The PDK used here is ASAP7 with modified .lib files: the timing, capacitance and power values were changed, while the .lef, .gds and wire RC files are unchanged. All results below are for the modified .lib, and differ from what the original PDK gives.

**src/rtl/register_file_pkg.sv**
```systemverilog
// Shared processor datapath definitions: register file geometry, word/index
// types and the 4-input mux cell used to build operand-select trees.
package register_file_pkg;

  localparam int WIDTH     = 32;
  localparam int ADDR_BITS = 5;
  localparam int DEPTH     = 2 ** ADDR_BITS;
  localparam int ZERO_REG  = 0;

  localparam int L1_CELLS  = DEPTH / 4;
  localparam int L2_CELLS  = L1_CELLS / 4;

  typedef logic [WIDTH-1:0]     word_t;
  typedef logic [ADDR_BITS-1:0] addr_t;

  function automatic word_t mux4(input word_t a, input word_t b,
                                 input word_t c, input word_t d,
                                 input logic [1:0] sel);
    word_t y;
    case (sel)
      2'd0:    y = a;
      2'd1:    y = b;
      2'd2:    y = c;
      default: y = d;
    endcase
    return y;
  endfunction

endpackage

```
**src/rtl/register_file_reg_word.sv**
```systemverilog
// One architectural register: WIDTH-bit flop with synchronous active-high
// clear and a load enable.
module reg_word
  import register_file_pkg::*;
(
  input  logic             clk,
  input  logic             reset,
  input  logic             load_i,
  input  logic [WIDTH-1:0] d_i,
  output logic [WIDTH-1:0] q_o
);

  logic [WIDTH-1:0] q_q;
  logic [WIDTH-1:0] q_d;

  always_comb begin
    // NOTE: default assigned first so no path through this block infers a latch.
    q_d = q_q;
    if (load_i) q_d = d_i;
  end

  always_ff @(posedge clk) begin
    // NOTE: non-blocking so every register samples pre-edge values in parallel.
    if (reset) q_q <= '0;
    else       q_q <= q_d;
  end

  assign q_o = q_q;

endmodule

```
**src/rtl/register_file.sv**
```systemverilog
// 32x32 architectural register file: two combinational read ports built from
// 4:1 mux cells, one synchronous write port, register 0 hardwired to zero.
module register_file
  import register_file_pkg::*;
(
  input  logic                 clk,
  input  logic                 reset,
  input  logic [ADDR_BITS-1:0] read_reg1,
  input  logic [ADDR_BITS-1:0] read_reg2,
  input  logic [ADDR_BITS-1:0] write_reg,
  input  logic [WIDTH-1:0]     write_data,
  input  logic                 reg_write,
  output logic [WIDTH-1:0]     read_data1,
  output logic [WIDTH-1:0]     read_data2
);

  word_t regs [DEPTH];

  assign regs[ZERO_REG] = '0;

  // Decoder output for index 0 is never built, so r0 can never be loaded.
  for (genvar i = ZERO_REG + 1; i < DEPTH; i++) begin : g_word
    logic load;
    assign load = reg_write && (write_reg == ADDR_BITS'(i));

    reg_word u_word (
      .clk    (clk),
      .reset  (reset),
      .load_i (load),
      .d_i    (write_data),
      .q_o    (regs[i])
    );
  end

  // 32:1 tree: eight 4:1 cells on sel[1:0], two 4:1 cells on sel[3:2], 2:1 on sel[4].
  function automatic word_t read_tree(input word_t words [DEPTH], input addr_t sel);
    word_t l1 [L1_CELLS];
    word_t l2 [L2_CELLS];
    for (int g = 0; g < L1_CELLS; g++) begin
      l1[g] = mux4(words[4*g], words[4*g+1], words[4*g+2], words[4*g+3], sel[1:0]);
    end
    for (int h = 0; h < L2_CELLS; h++) begin
      l2[h] = mux4(l1[4*h], l1[4*h+1], l1[4*h+2], l1[4*h+3], sel[3:2]);
    end
    return sel[4] ? l2[1] : l2[0];
  endfunction

  always_comb begin
    read_data1 = read_tree(regs, read_reg1);
    read_data2 = read_tree(regs, read_reg2);
  end

endmodule

```
**config.mk**
```make
export PLATFORM = asap7
export DESIGN_NAME = register_file
export DESIGN_NICKNAME = d
export VERILOG_FILES = /design/src/rtl/register_file_pkg.sv /design/src/rtl/register_file_reg_word.sv /design/src/rtl/register_file.sv
export SDC_FILE = /design/constraint.sdc
export NUM_CORES = 2
export LEC_CHECK = 0
export ABC_AREA = 1
export BC_NLDM_LIB_FILES = /design/modified/asap7sc7p5t_AO_RVT_FF_nldm_211120.lib /design/modified/asap7sc7p5t_INVBUF_RVT_FF_nldm_220122.lib /design/modified/asap7sc7p5t_OA_RVT_FF_nldm_211120.lib /design/modified/asap7sc7p5t_SIMPLE_RVT_FF_nldm_211120.lib /design/modified/asap7sc7p5t_SEQ_RVT_FF_nldm_220123.lib
export BUFFER_PORTS_ARGS = -buffer_cell BUFx4_ASAP7_75t_R
export CORE_ASPECT_RATIO = 1.5
export CORE_MARGIN = 1.5
export CORE_UTILIZATION = 60
export CORNER = BC
export DETAILED_ROUTE_END_ITERATION = 8
export GPL_TIMING_DRIVEN = 0
export PLACE_DENSITY = 0.77
export SETUP_SLACK_MARGIN = 2.0
export SLEW_MARGIN = 30
export SYNTH_ARGS = -nofsm -noshare
export SYNTH_HDL_FRONTEND = slang
export SYNTH_SLANG_ARGS = --single-unit
```
**constraint.sdc**
```tcl
# times in ps, capacitances in fF
create_clock -name clk -period 550 [get_ports clk]
set_input_delay 27.5 -clock clk [delete_from_list [all_inputs] [get_ports clk]]
set_output_delay 27.5 -clock clk [all_outputs]
set_load 5 [all_outputs]
```
**asap7_excerpts/config.mk**
```make
# Some lines of asap7/config.mk
# The design's config.mk overrides what is set with ?=.
export DONT_USE_CELLS          = *x1p*_ASAP7* *xp*_ASAP7*
export DONT_USE_CELLS          += SDF* ICG*
export MIN_ROUTING_LAYER       ?= M2
export MIN_CLK_ROUTING_LAYER   ?= M4
export MAX_ROUTING_LAYER       ?= M7
```
**asap7_excerpts/tech.lef**
```lef
# Some lines of asap7/lef/asap7_tech_1x_201209.lef
LAYER M2
  TYPE ROUTING ;
  DIRECTION HORIZONTAL ;
  WIDTH 0.018 ;
  PITCH 0.045 0.036 ;
END M2
LAYER M3
  TYPE ROUTING ;
  DIRECTION VERTICAL ;
  PITCH 0.036 ;
  WIDTH 0.018 ;
END M3
LAYER M4
  TYPE ROUTING ;
  DIRECTION HORIZONTAL ;
  PITCH 0.048 ;
  WIDTH 0.024 ;
END M4
LAYER M5
  TYPE ROUTING ;
  DIRECTION VERTICAL ;
  PITCH 0.048 ;
  WIDTH 0.024 ;
END M5
LAYER M6
  TYPE ROUTING ;
  DIRECTION HORIZONTAL ;
  PITCH 0.064 ;
  WIDTH 0.032 ;
END M6
LAYER M7
  TYPE ROUTING ;
  DIRECTION VERTICAL ;
  PITCH 0.064 ;
  WIDTH 0.032 ;
  TYPE ROUTING ;
  DIRECTION VERTICAL ;
END M7
# Some lines of asap7/lef/asap7sc7p5t_28_R_1x_220121a.lef
SITE asap7sc7p5t
  CLASS CORE ;
  SIZE 0.054 BY 0.270 ;
END asap7sc7p5t
```
**asap7_excerpts/setRC.tcl**
```tcl
# Some lines of asap7/setRC.tcl
# kohm/um and fF/um, for estimates until the routed wires are extracted.
set_layer_rc -layer M2 -resistance 4.62311E-02 -capacitance 1.84542E-01
set_layer_rc -layer M3 -resistance 3.63251E-02 -capacitance 1.53955E-01
set_layer_rc -layer M4 -resistance 2.03083E-02 -capacitance 1.89434E-01
set_layer_rc -layer M5 -resistance 1.93005E-02 -capacitance 1.71593E-01
set_layer_rc -layer M6 -resistance 1.18619E-02 -capacitance 1.76146E-01
set_layer_rc -layer M7 -resistance 1.25311E-02 -capacitance 1.47030E-01
set_wire_rc -signal -resistance 3.23151E-02 -capacitance 1.73323E-01
set_wire_rc -clock -resistance 5.13971E-02 -capacitance 1.44549E-01
```
**asap7_excerpts/modified/cells.lib**
```liberty
/* modified .lib: these are not the original PDK's values */
/* An excerpt, not the whole library; the values are the modified ones that the flow read. Cells:
   for some kinds of gate, the type with the most total area after synthesis. It also covers part of
   the worst setup path after synthesis. Some of that path's arcs have their delay table, with only
   the index points near the path's slews and loads. Where several tables fit an arc's edges, the
   slowest sets its delay; tables that set no delay on this path are left out. The other tables are
   samples, cut to their first index points. All files have the units and conditions of the first.
   Everything else is left out. */
/* /design/modified/asap7sc7p5t_AO_RVT_FF_nldm_211120.lib (modified) */
library (asap7sc7p5t_AO_RVT_FF_nldm_211120) {
  delay_model : table_lookup;
  capacitive_load_unit (1,ff);
  leakage_power_unit : "1pW";
  time_unit : "1ps";
  voltage_unit : "1V";
  input_threshold_pct_fall : 50;
  input_threshold_pct_rise : 50;
  nom_voltage : 0.77;
  output_threshold_pct_fall : 50;
  output_threshold_pct_rise : 50;
  slew_lower_threshold_pct_fall : 10;
  slew_lower_threshold_pct_rise : 10;
  slew_upper_threshold_pct_fall : 90;
  slew_upper_threshold_pct_rise : 90;
  lu_table_template (delay_template_7x7_x1) {
    variable_1 : input_net_transition;
    variable_2 : total_output_net_capacitance;
  }
  cell (AO21x1_ASAP7_75t_R) {
    area : 0.08748;
    pin (Y) {
      direction : output;
      function : "(A1 * A2) + (B)";
      timing () {
        related_pin : "B";
        timing_sense : positive_unate;
        timing_type : combinational;
        when : "(!A1 * A2)";
        cell_fall (delay_template_7x7_x1) {
          index_1 ("10, 20, 40, 80");
          index_2 ("0.72, 1.44, 2.88");
          values ( \
            "20.7699, 23.5882, 28.4659", \
            "23.4642, 26.3105, 31.2176", \
            "27.6247, 30.5797, 35.5877", \
            "33.838, 36.9345, 42.1092" \
          );
        }
      }
    }
    pin (A1) {
      direction : input;
      capacitance : 0.620008;
    }
    pin (A2) {
      direction : input;
      capacitance : 0.634173;
    }
    pin (B) {
      direction : input;
      capacitance : 0.634463;
    }
  }
  cell (AOI21x1_ASAP7_75t_R) {
    area : 0.11664;
    leakage_power () {
      value : 36.3567;
    }
    pin (Y) {
      direction : output;
      function : "(!A1 * !B) + (!A2 * !B)";
    }
    pin (A1) {
      direction : input;
      capacitance : 1.23979;
    }
    pin (A2) {
      direction : input;
      capacitance : 1.08977;
    }
    pin (B) {
      direction : input;
      capacitance : 1.24162;
    }
  }
}
/* /design/modified/asap7sc7p5t_INVBUF_RVT_FF_nldm_220122.lib (modified) */
library (asap7sc7p5t_INVBUF_RVT_FF_nldm_211120) {
  lu_table_template (delay_template_7x7_x1) {
    variable_1 : input_net_transition;
    variable_2 : total_output_net_capacitance;
  }
  cell (BUFx2_ASAP7_75t_R) {
    area : 0.0729;
    leakage_power () {
      value : 35.6612;
    }
    pin (Y) {
      direction : output;
      function : "A";
    }
    pin (A) {
      direction : input;
      capacitance : 0.663598;
    }
  }
  cell (BUFx3_ASAP7_75t_R) {
    area : 0.08748;
    pin (Y) {
      direction : output;
      function : "A";
      timing () {
        related_pin : "A";
        timing_sense : positive_unate;
        timing_type : combinational;
        cell_rise (delay_template_7x7_x1) {
          index_1 ("5, 10");
          index_2 ("5.76, 11.52");
          values ( \
            "22.6359, 30.0765", \
            "24.7302, 32.1601" \
          );
        }
      }
    }
    pin (A) {
      direction : input;
      capacitance : 0.79754;
    }
  }
  cell (INVx1_ASAP7_75t_R) {
    area : 0.04374;
    leakage_power () {
      value : 15.6558;
    }
    pin (Y) {
      direction : output;
      function : "!A";
    }
    pin (A) {
      direction : input;
      capacitance : 0.574321;
    }
  }
  cell (INVx3_ASAP7_75t_R) {
    area : 0.0729;
    pin (Y) {
      direction : output;
      function : "!A";
      timing () {
        related_pin : "A";
        timing_sense : negative_unate;
        timing_type : combinational;
        cell_fall (delay_template_7x7_x1) {
          index_1 ("10, 20, 40");
          index_2 ("2.88, 5.76, 11.52");
          values ( \
            "6.14987, 8.54899, 12.7632", \
            "7.82518, 10.9909, 15.8766", \
            "9.85777, 14.1197, 20.6301" \
          );
        }
      }
    }
    pin (A) {
      direction : input;
      capacitance : 1.64594;
    }
  }
}
/* /design/modified/asap7sc7p5t_OA_RVT_FF_nldm_211120.lib (modified) */
library (asap7sc7p5t_OA_RVT_FF_nldm_211120) {
  lu_table_template (delay_template_7x7_x1) {
    variable_1 : input_net_transition;
    variable_2 : total_output_net_capacitance;
  }
  power_lut_template (power_template_7x7_x1) {
    variable_1 : input_transition_time;
    variable_2 : total_output_net_capacitance;
  }
  cell (OAI21x1_ASAP7_75t_R) {
    area : 0.11664;
    leakage_power () {
      value : 44.8716;
    }
    pin (Y) {
      direction : output;
      function : "(!A1 * !A2) + (!B)";
      timing () {
        related_pin : "A1";
        timing_sense : negative_unate;
        timing_type : combinational;
        cell_rise (delay_template_7x7_x1) {
          index_1 ("5, 10");
          index_2 ("0.72, 1.44, 2.88");
          values ( \
            "7.24289, 9.06304, 12.5846", \
            "8.67304, 10.4646, 13.997" \
          );
        }
      }
      internal_power () {
        related_pin : "B";
        when : "(!A1 * A2)";
        rise_power (power_template_7x7_x1) {
          index_1 ("5, 10, 20");
          index_2 ("0.72, 1.44, 2.88");
          values ( \
            "0.349698, 0.35646, 0.365864", \
            "0.341597, 0.345677, 0.354299", \
            "0.341694, 0.34479, 0.348017" \
          );
        }
      }
    }
    pin (A1) {
      direction : input;
      capacitance : 1.33835;
    }
    pin (A2) {
      direction : input;
      capacitance : 1.16523;
    }
    pin (B) {
      direction : input;
      capacitance : 1.4892;
    }
  }
}
/* /design/modified/asap7sc7p5t_SIMPLE_RVT_FF_nldm_211120.lib (modified) */
library (asap7sc7p5t_SIMPLE_RVT_FF_nldm_250407) {
  lu_table_template (delay_template_7x7) {
    variable_1 : input_net_transition;
    variable_2 : total_output_net_capacitance;
  }
  power_lut_template (power_template_7x7) {
    variable_1 : input_transition_time;
    variable_2 : total_output_net_capacitance;
  }
  cell (AND3x1_ASAP7_75t_R) {
    area : 0.08748;
    cell_leakage_power : 39.979;
    leakage_power () {
      value : 39.979;
    }
    pin (Y) {
      direction : output;
      function : "(A * B * C)";
      timing () {
        related_pin : "A";
        timing_sense : positive_unate;
        timing_type : combinational;
        cell_rise (delay_template_7x7) {
          index_1 ("5, 10");
          index_2 ("0.72, 1.44, 2.88");
          values ( \
            "25.655, 29.8246, 36.9445", \
            "27.7003, 31.8467, 38.9555" \
          );
        }
      }
    }
    pin (A) {
      direction : input;
      capacitance : 0.607589;
    }
    pin (B) {
      direction : input;
      capacitance : 0.569576;
    }
    pin (C) {
      direction : input;
      capacitance : 0.600238;
    }
  }
  cell (NOR2x2_ASAP7_75t_R) {
    area : 0.1458;
    pin (Y) {
      direction : output;
      function : "(!A * !B)";
      timing () {
        related_pin : "A";
        timing_sense : negative_unate;
        timing_type : combinational;
        cell_rise (delay_template_7x7) {
          index_1 ("5, 10, 20, 40");
          index_2 ("2.88, 5.76");
          values ( \
            "9.54611, 13.65", \
            "10.9292, 15.058", \
            "13.0474, 17.6296", \
            "15.9141, 21.3982" \
          );
        }
      }
    }
    pin (A) {
      direction : input;
      capacitance : 1.79206;
    }
    pin (B) {
      direction : input;
      capacitance : 1.89259;
    }
  }
  cell (NOR3x1_ASAP7_75t_R) {
    area : 0.16038;
    cell_leakage_power : 40.7288;
    leakage_power () {
      value : 40.7288;
    }
    pin (Y) {
      direction : output;
      function : "(!A * !B * !C)";
      internal_power () {
        related_pin : "C";
        rise_power (power_template_7x7) {
          index_1 ("5, 10");
          index_2 ("0.72, 1.44");
          values ( \
            "0.877466, 0.880267", \
            "0.870801, 0.874189" \
          );
        }
      }
    }
    pin (A) {
      direction : input;
      capacitance : 1.21995;
    }
    pin (B) {
      direction : input;
      capacitance : 1.18702;
    }
    pin (C) {
      direction : input;
      capacitance : 1.15362;
    }
  }
}
/* /design/modified/asap7sc7p5t_SEQ_RVT_FF_nldm_220123.lib (modified) */
library (asap7sc7p5t_SEQ_RVT_FF_nldm_220123) {
  lu_table_template (delay_template_7x7) {
    variable_1 : input_net_transition;
    variable_2 : total_output_net_capacitance;
  }
  power_lut_template (passive_power_template_7x1) {
    variable_1 : input_transition_time;
  }
  cell (DFFHQNx1_ASAP7_75t_R) {
    area : 0.2916;
    leakage_power () {
      value : 122.065;
    }
    pin (QN) {
      direction : output;
      function : "IQN";
      timing () {
        related_pin : "CLK";
        timing_sense : non_unate;
        timing_type : rising_edge;
        cell_rise (delay_template_7x7) {
          index_1 ("5, 10, 20");
          index_2 ("0.72, 1.44, 2.88");
          values ( \
            "45.2316, 49.6955, 56.9941", \
            "47.3393, 51.7499, 59.0567", \
            "50.7749, 55.2415, 62.5387" \
          );
        }
      }
    }
    pin (CLK) {
      direction : input;
      capacitance : 0.636852;
      internal_power () {
        when : "(!D * !QN)";
        fall_power (passive_power_template_7x1) {
          index_1 ("5, 10, 20");
          values ( \
            "0.394167, 0.390985, 0.388153" \
          );
        }
      }
    }
    pin (D) {
      direction : input;
      capacitance : 0.758047;
    }
    ff (IQN,IQNN) {
      clocked_on : "CLK";
      next_state : "!D";
    }
  }
}
```
(results with the modified .lib)
Yosys cells after proc, flatten, opt, wreduce, memory -nomap -nowiden
Index checks and enable logic that the tools add are counted.

Add/sub/neg operators: 0. $mul: 0. Div/mod/pow operators: 0. Magnitude comparators: 0. Equality and inequality tests: 39. Shift-type cells: 0. Mux-type cells: 22. Bitwise gates (word level): 0. Reduce and logical (&&, ||, !) cells: 35.

Operators with widths (number): $pmux 32 s3 (20); $eq 5x5->1 const B (16); $mux 32 (2); $eq 5x4->1 const B (8); $logic_and 1x1->1 (31); $eq 5x3->1 const B (4); $eq 5x2->1 const B (2); $eq 2x1->1 const B (4); $eq 2x2->1 const B (4); $logic_not 2->1 (4); $eq 5x1->1 const B (1).

Bits in registers: 992. Bits in latches: 0. Memory bits (writable): 0. Memory bits (read-only): 0. Bits of input ports: 50. Output and inout port bits: 64. Word-level logic and storage cells: 127. Memories kept: 0.

Logic depth before layout (Yosys ltp)
Depth in word-level cells: 4. Gate-level depth with buffers: 12. Depth with buffers taken out: 10.

Cells and area by module
A second synthesis with hierarchy kept.

Cells, all modules: 10455. Area total of the unflattened synthesis: 1285.096 um^2.

Modules (own cells, without submodules): reg_word (instances 31, cells an instance 172, area each 25.559 um^2, sequential area each 9.331 um^2); register_file (instances 1, cells an instance 5123, area each 492.775 um^2, sequential area each 0.000 um^2).

Least setup slack after synthesis
OpenSTA, ideal clock, no wires.

Path kind: input to output. Start: input port read_reg1[3]. End: output port read_data1[29]. Arrival: 212.3 ps. Required time: 522.5 ps. Setup slack: 310.2 ps. Stages: 10. Buffers on the path: 3. Path through: BUFx3 INVx3 BUFx6f NOR2x2 INVx3 BUFx3 AO21x1 AOI21x1 NOR3x1 NOR2x1.

Word-level cells in the longest chain between the ends: 3. Elaborated cells between the ends (all ways): 6. Those cells by class: eq/ne (2); mux (3); reduce/logical (1).

RTL lines: from (decl) (RTL line register_file.sv:8) `input logic [ADDR_BITS-1:0] read_reg1,`; $eq 2x2->1 (tied with other cells) (RTL line register_file_pkg.sv:20) `case (sel)`; $pmux 32 s3 (RTL line register_file_pkg.sv:20); $mux 32 (*) (RTL line register_file.sv:45) `return sel[4] ? l2[1] : l2[0];`; to (decl) (RTL line register_file.sv:13) `output logic [WIDTH-1:0] read_data1,`.

Mark *: on every way between the ends. The rest lies on a longest branch, timed or not.

Final worst setup path
Start: input port read_reg1[1]. End: output port read_data1[31].

Word-level cells in the longest chain between the ends: 4. Elaborated cells between the ends (all ways): 14. Those cells by class: eq/ne (2); mux (11); reduce/logical (1).

RTL lines (RTL line): $eq 2x2->1 (tied with other cells) (register_file_pkg.sv:20); $pmux 32 s3 (2 in series) (register_file_pkg.sv:20); $mux 32 (*) (register_file.sv:45).

Marked as above.

The excerpt's cells in the synthesized netlist
Instances and area: DFFHQNx1 (number 992, total area 289.267 um^2); NOR3x1 (number 1516, total area 243.136 um^2); OAI21x1 (number 1388, total area 161.896 um^2); INVx1 (number 1455, total area 63.642 um^2); BUFx2 (number 489, total area 35.648 um^2); AOI21x1 (number 274, total area 31.959 um^2); BUFx3 (number 240, total area 20.995 um^2); AO21x1 (number 69, total area 6.036 um^2); NOR2x2 (number 17, total area 2.479 um^2); AND3x1 (number 16, total area 1.400 um^2); INVx3 (number 6, total area 0.437 um^2); types not in the excerpt (13) (number 2994, total area 277.589 um^2); all cells (number 9456, total area 1134.484 um^2).

Cell delays on the worst setup path before layout
OpenSTA, ideal clock, no wires.

Path kind: input to output. Arrival at the input port: 27.5 ps.

Arcs: BUFx3 (arc A to Y, edges rise to rise, slew at the input 0.0 ps, fanout 6, output load 6.40 fF, arc delay 21.4 ps, arrival at the output 48.9 ps); INVx3 (arc A to Y, edges rise to fall, slew at the input 22.2 ps, fanout 2, output load 3.42 fF, arc delay 8.7 ps, arrival at the output 57.5 ps); BUFx6f (arc A to Y, edges fall to fall, slew at the input 10.4 ps, fanout 10, output load 10.64 fF, arc delay 24.4 ps, arrival at the output 81.9 ps); NOR2x2 (arc A to Y, edges fall to rise, slew at the input 17.4 ps, fanout 2, output load 3.18 fF, arc delay 13.0 ps, arrival at the output 94.9 ps); INVx3 (arc A to Y, edges rise to fall, slew at the input 17.2 ps, fanout 9, output load 5.96 fF, arc delay 10.5 ps, arrival at the output 105.4 ps); BUFx3 (arc A to Y, edges fall to fall, slew at the input 13.1 ps, fanout 10, output load 8.16 fF, arc delay 29.5 ps, arrival at the output 134.9 ps); AO21x1 (arc B to Y, edges fall to fall, slew at the input 23.3 ps, fanout 1, output load 1.24 fF, arc delay 26.2 ps, arrival at the output 161.1 ps); AOI21x1 (arc B to Y, edges fall to rise, slew at the input 12.9 ps, fanout 1, output load 1.15 fF, arc delay 14.1 ps, arrival at the output 175.2 ps); NOR3x1 (arc B to Y, edges rise to fall, slew at the input 19.0 ps, fanout 1, output load 0.94 fF, arc delay 13.9 ps, arrival at the output 189.2 ps); NOR2x1 (arc B to Y, edges fall to rise, slew at the input 18.0 ps, fanout 1, output load 5.00 fF, arc delay 23.2 ps, arrival at the output 212.3 ps).

Arrival: 212.3 ps. Required time: 522.5 ps. Setup slack: 310.2 ps.

(results with the modified .lib)
==> PnR_summary.wiki <==
{| class="wikitable"
! Metric !! Value
|-
| Outcome || completed
|-
| Leading cell types by total area after synthesis || DFFHQNx1, NOR3x1, NOR2x1
|-
| Yosys warnings || 1
|-
| Buffers plus inverters on the worst setup path || 5
|-
| Clock-pin transition on the worst setup and hold timing paths || 32 ps
|-
| Prevailing post-synth register cell || DFFHQNx1
|-
| Fraction of synthesis flops using an asynchronous set or reset pin || 0%
|-
| Cell chosen for the clock root || BUFx16f
|-
| Reg power frac || 32.0%
|-
| Overflow after GRT || 0
|-
| Element type at the critical path start || input port
|-
| WL per Instance || roughly 5.3 um
|-
| Area of the multi-input gates || 711 um2
|-
| Share of total power consumed by net switching || roughly half
|-
| Die outline width || roughly 39 um
|-
| CTS tree || done
|-
| Starting utilization of the core area || around 60%
|-
| Height of the die || 56.3 um
|-
| Half-perimeter wire length after detailed placement || between 40000 and 50000 um
|-
| Classification of the worst-slack hold path || in2reg
|-
| GRT Max-Usage Layer || M3
|-
| Synth Area per Inst || 0.120 um2
|-
| Standard-cell row count || 196
|-
| Antenna Violating Nets Remaining || 0
|-
| Number of top-level design ports || 114
|-
| Fraction of the yosys area taken by sequential cells || approximately a quarter
|-
| Slew HR || between 50% and 60%
|-
| Final hold vios || 0
|-
| Chain of cells forming the critical path || BUFx4 > BUFx6f > NOR2x1 > INVx2 > BUFx2 > NOR2x1 > OAI21x1 > OAI21x1 > NOR3x1 > NOR2x1 > BUFx4
|-
| M4 usage || 17.6%
|-
| Total count of max-transition violations in the final report || 0
|-
| Number of buffers on the longest clock path || 3
|-
| Die area || 2170 um2
|-
| Fin Clk Skew || 0 ps
|-
| CP Class || in2out
|-
| 1st-pass router iterations || 6
|-
| Min Tclk post-route || between 400 and 500 ps
|-
| Floorplan Core Area || about 1900 um2
|-
| Lkg Pwr || 0.431 uW
|-
| Fraction of synthesized cell area taken by the top area cell type || 25.5%
|-
| Count of fill cells added during filler insertion || roughly 10k
|-
| Pin count of the biggest net entering global routing || 29
|-
| Combined flip-flop and latch cell area || 289 um2
|-
| Highest net fanout along the worst path || 10
|-
| Proportion of layout cells with a drive suffix above 1 || roughly 13%
|-
| Worst ir drop on vdd || between 3 and 4 mV
|-
| Post-detailed-routing wire length || 54700 um
|-
| Number of flip-flops under the largest register name || 992
|-
| Syn Nets || 9506
|-
| Avg Vias per Cell || 9.41
|-
| Setup Viol. Count Final || 0
|-
| First-pass GRT wire length || 68500 um
|-
| Crit. End Element || output port
|-
| Number of max-cap violations || 0
|-
| Setup repair after global routing missed its margin || false
|-
| Sinks on the clock net || 992
|-
| Power density over the cells || 3990 nW/um2
|-
| Required time at the worst-slack endpoint || 523 ps
|-
| Overall power of the completed layout || 4780 uW
|-
| Relative contribution of combinational cells to total power || 24.3%
|-
| Synthesized area || 1130 um2
|-
| Max frequency || between 2000 and 2500 MHz
|-
| Crit share post-route || between 70 and 80%
|-
| Initial detailed-routing violation count || 2029
|-
| Via count || between 90k and 100k
|-
| Number of CTS-inserted buffers || 49
|-
| Total of flip-flops plus latches after synthesis || slightly below 1k
|-
| Antenna cell count || 0
|-
| Global-route M3 utilization || between 50% and 60%
|-
| Kind of cell adding the most delay to the critical path || buffers and inverters
|-
| Share of power burned in the clock network || about 44%
|-
| M2 track utilization from global routing || between 40% and 50%
|-
| Tightest Pin Transition || around 150 ps
|-
| CTS H-tree depth || 2
|-
| Max stage delay cell, worst path || BUFx2
|-
| Drc violations || 0
|-
| Net load switching power || 2300 uW
|-
| Count of port buffers added during placement || 73
|-
| Nets || 9820
|-
| Worst path max stage delay || 73 ps
|-
| Cell seen most often among critical-path stages || NOR2x1
|-
| Vias in the first global route || ~81k
|-
| Clock latency on the worst-skew pair || 122 ps
|-
| Post-CTS setup-driven buffer insertion count || 0
|-
| RD Place Congestion || around 0.91
|-
| Synthesized instance count || about 9.5k
|-
| Leading area contributor after synthesis || DFFHQNx1
|-
| Total track usage || 29.0%
|-
| Area grow syn2layout || 5.61%
|-
| Internal Dissipation || approximately 2500 uW
|-
| Synth unique cells || 24
|-
| Sum of negative setup slack || 0 ps
|-
| Critical path arrival || 376 ps
|}
cell usage after synthesis (40+ instances only):
library cell,count
AOI22x1,119
INVx1,1455
NOR3x1,1516
DFFHQNx1,992
BUFx2,489
AOI21x1,274
NOR2x1,2623
BUFx3,240
INVx2,40
OAI22x1,99
AO21x1,69
OAI21x1,1388
cell families (layout without fill, tap and decap cells):
logic type      Yosys count  in the layout  synth area share, %
compound gates         1978           1978                 20.7
buf+inv                2314           2663                 11.8
flops                   992            992                 25.5
simple gates           4172           4172                 42.0
metrics by stage:
step	hold WS, ps	setup WS (ps)	utilization [%]	cell area [um2]	instances
2_1_floorplan	55.1	310	-	1130	9456
3_3_place_gp	58.7	173	61.6	1160	10000
3_5_place_dp	59.7	172	61.6	1160	10000
4_1_cts	0.587	152	63.8	1200	10300
5_1_grt	16.5	152	63.8	1200	10300
6_report	17.6	147	63.8	1200	10300
cell usage in the layout, fill, tap and decap left out, types with 34 or more instances in the layout:
cell type / synthesis / routed
DFFHQNx1: 992 / 992
INVx2: 40 / 40
INVx1: 1455 / 1455
AOI22x1: 119 / 119
OAI22x1: 99 / 99
BUFx2: 489 / 684
BUFx3: 240 / 240
BUFx24: 0 / 46
AO21x1: 69 / 69
BUFx6f: 34 / 34
AOI21x1: 274 / 274
OAI21x1: 1388 / 1388
BUFx4: 19 / 92
NOR3x1: 1516 / 1516
NOR2x1: 2623 / 2623
power groups by stage:
stage / Combinational, uW / Sequential, uW / Clock [uW]
5_1_grt: 1110 / 1530 / 2100
2_1_floorplan: 717 / 1580 / 0
4_1_cts: 1080 / 1530 / 2020
3_5_place_dp: 1060 / 1590 / 0
3_3_place_gp: 1050 / 1590 / 0
6_report: 1160 / 1530 / 2090
layout make-up:
| class | instances | share of cell area, % |
|---|---|---|
| flip-flops and latches | 992 | 24.1 |
| inverters | 1504 | 5.57 |
| multi-input cells | 6150 | 59.3 |
| well taps | 491 | 1.19 |
| plain buffers | 810 | 5.62 |
| clock buffers | 64 | 1.92 |
| repair buffers | 263 | 1.78 |
| clock inverters | 22 | 0.422 |
routing by layer:
layer  vias to the layer above  wire length (um)
M1                       30400                 -
M2                       49500             11600
M3                       11900             22500
M4                        4337              9720
M5                         564              9780
M6                          99               567
M7                           -               517
worst reg2reg max path, stage delays in order, from the launching register on:
cell and delay, ps:
DFFHQNx1 74, INVx1 17, OAI21x1 9, NOR2x1 12, BUFx2 21
path summary, 6_finish.rpt:
kind	start	endpoint	slack [ps]	depth (start not counted)
setup / recovery	read_reg1[1]	read_data1[31]	147	11
hold / removal	write_data[27]	g_word[24].u_word.q_o[27]	18	5
setup reg to reg	g_word[14].u_word.q_o[5]	g_word[14].u_word.q_o[5]	409	4
hold reg to reg	g_word[23].u_word.q_o[17]	g_word[23].u_word.q_o[17]	62	3
timing repair:
action	CTS	global route
endpoints found under the hold margin	562	0
hold buffers	190	0
resized for setup	0	0
Power figures use the tool's default switching activity.
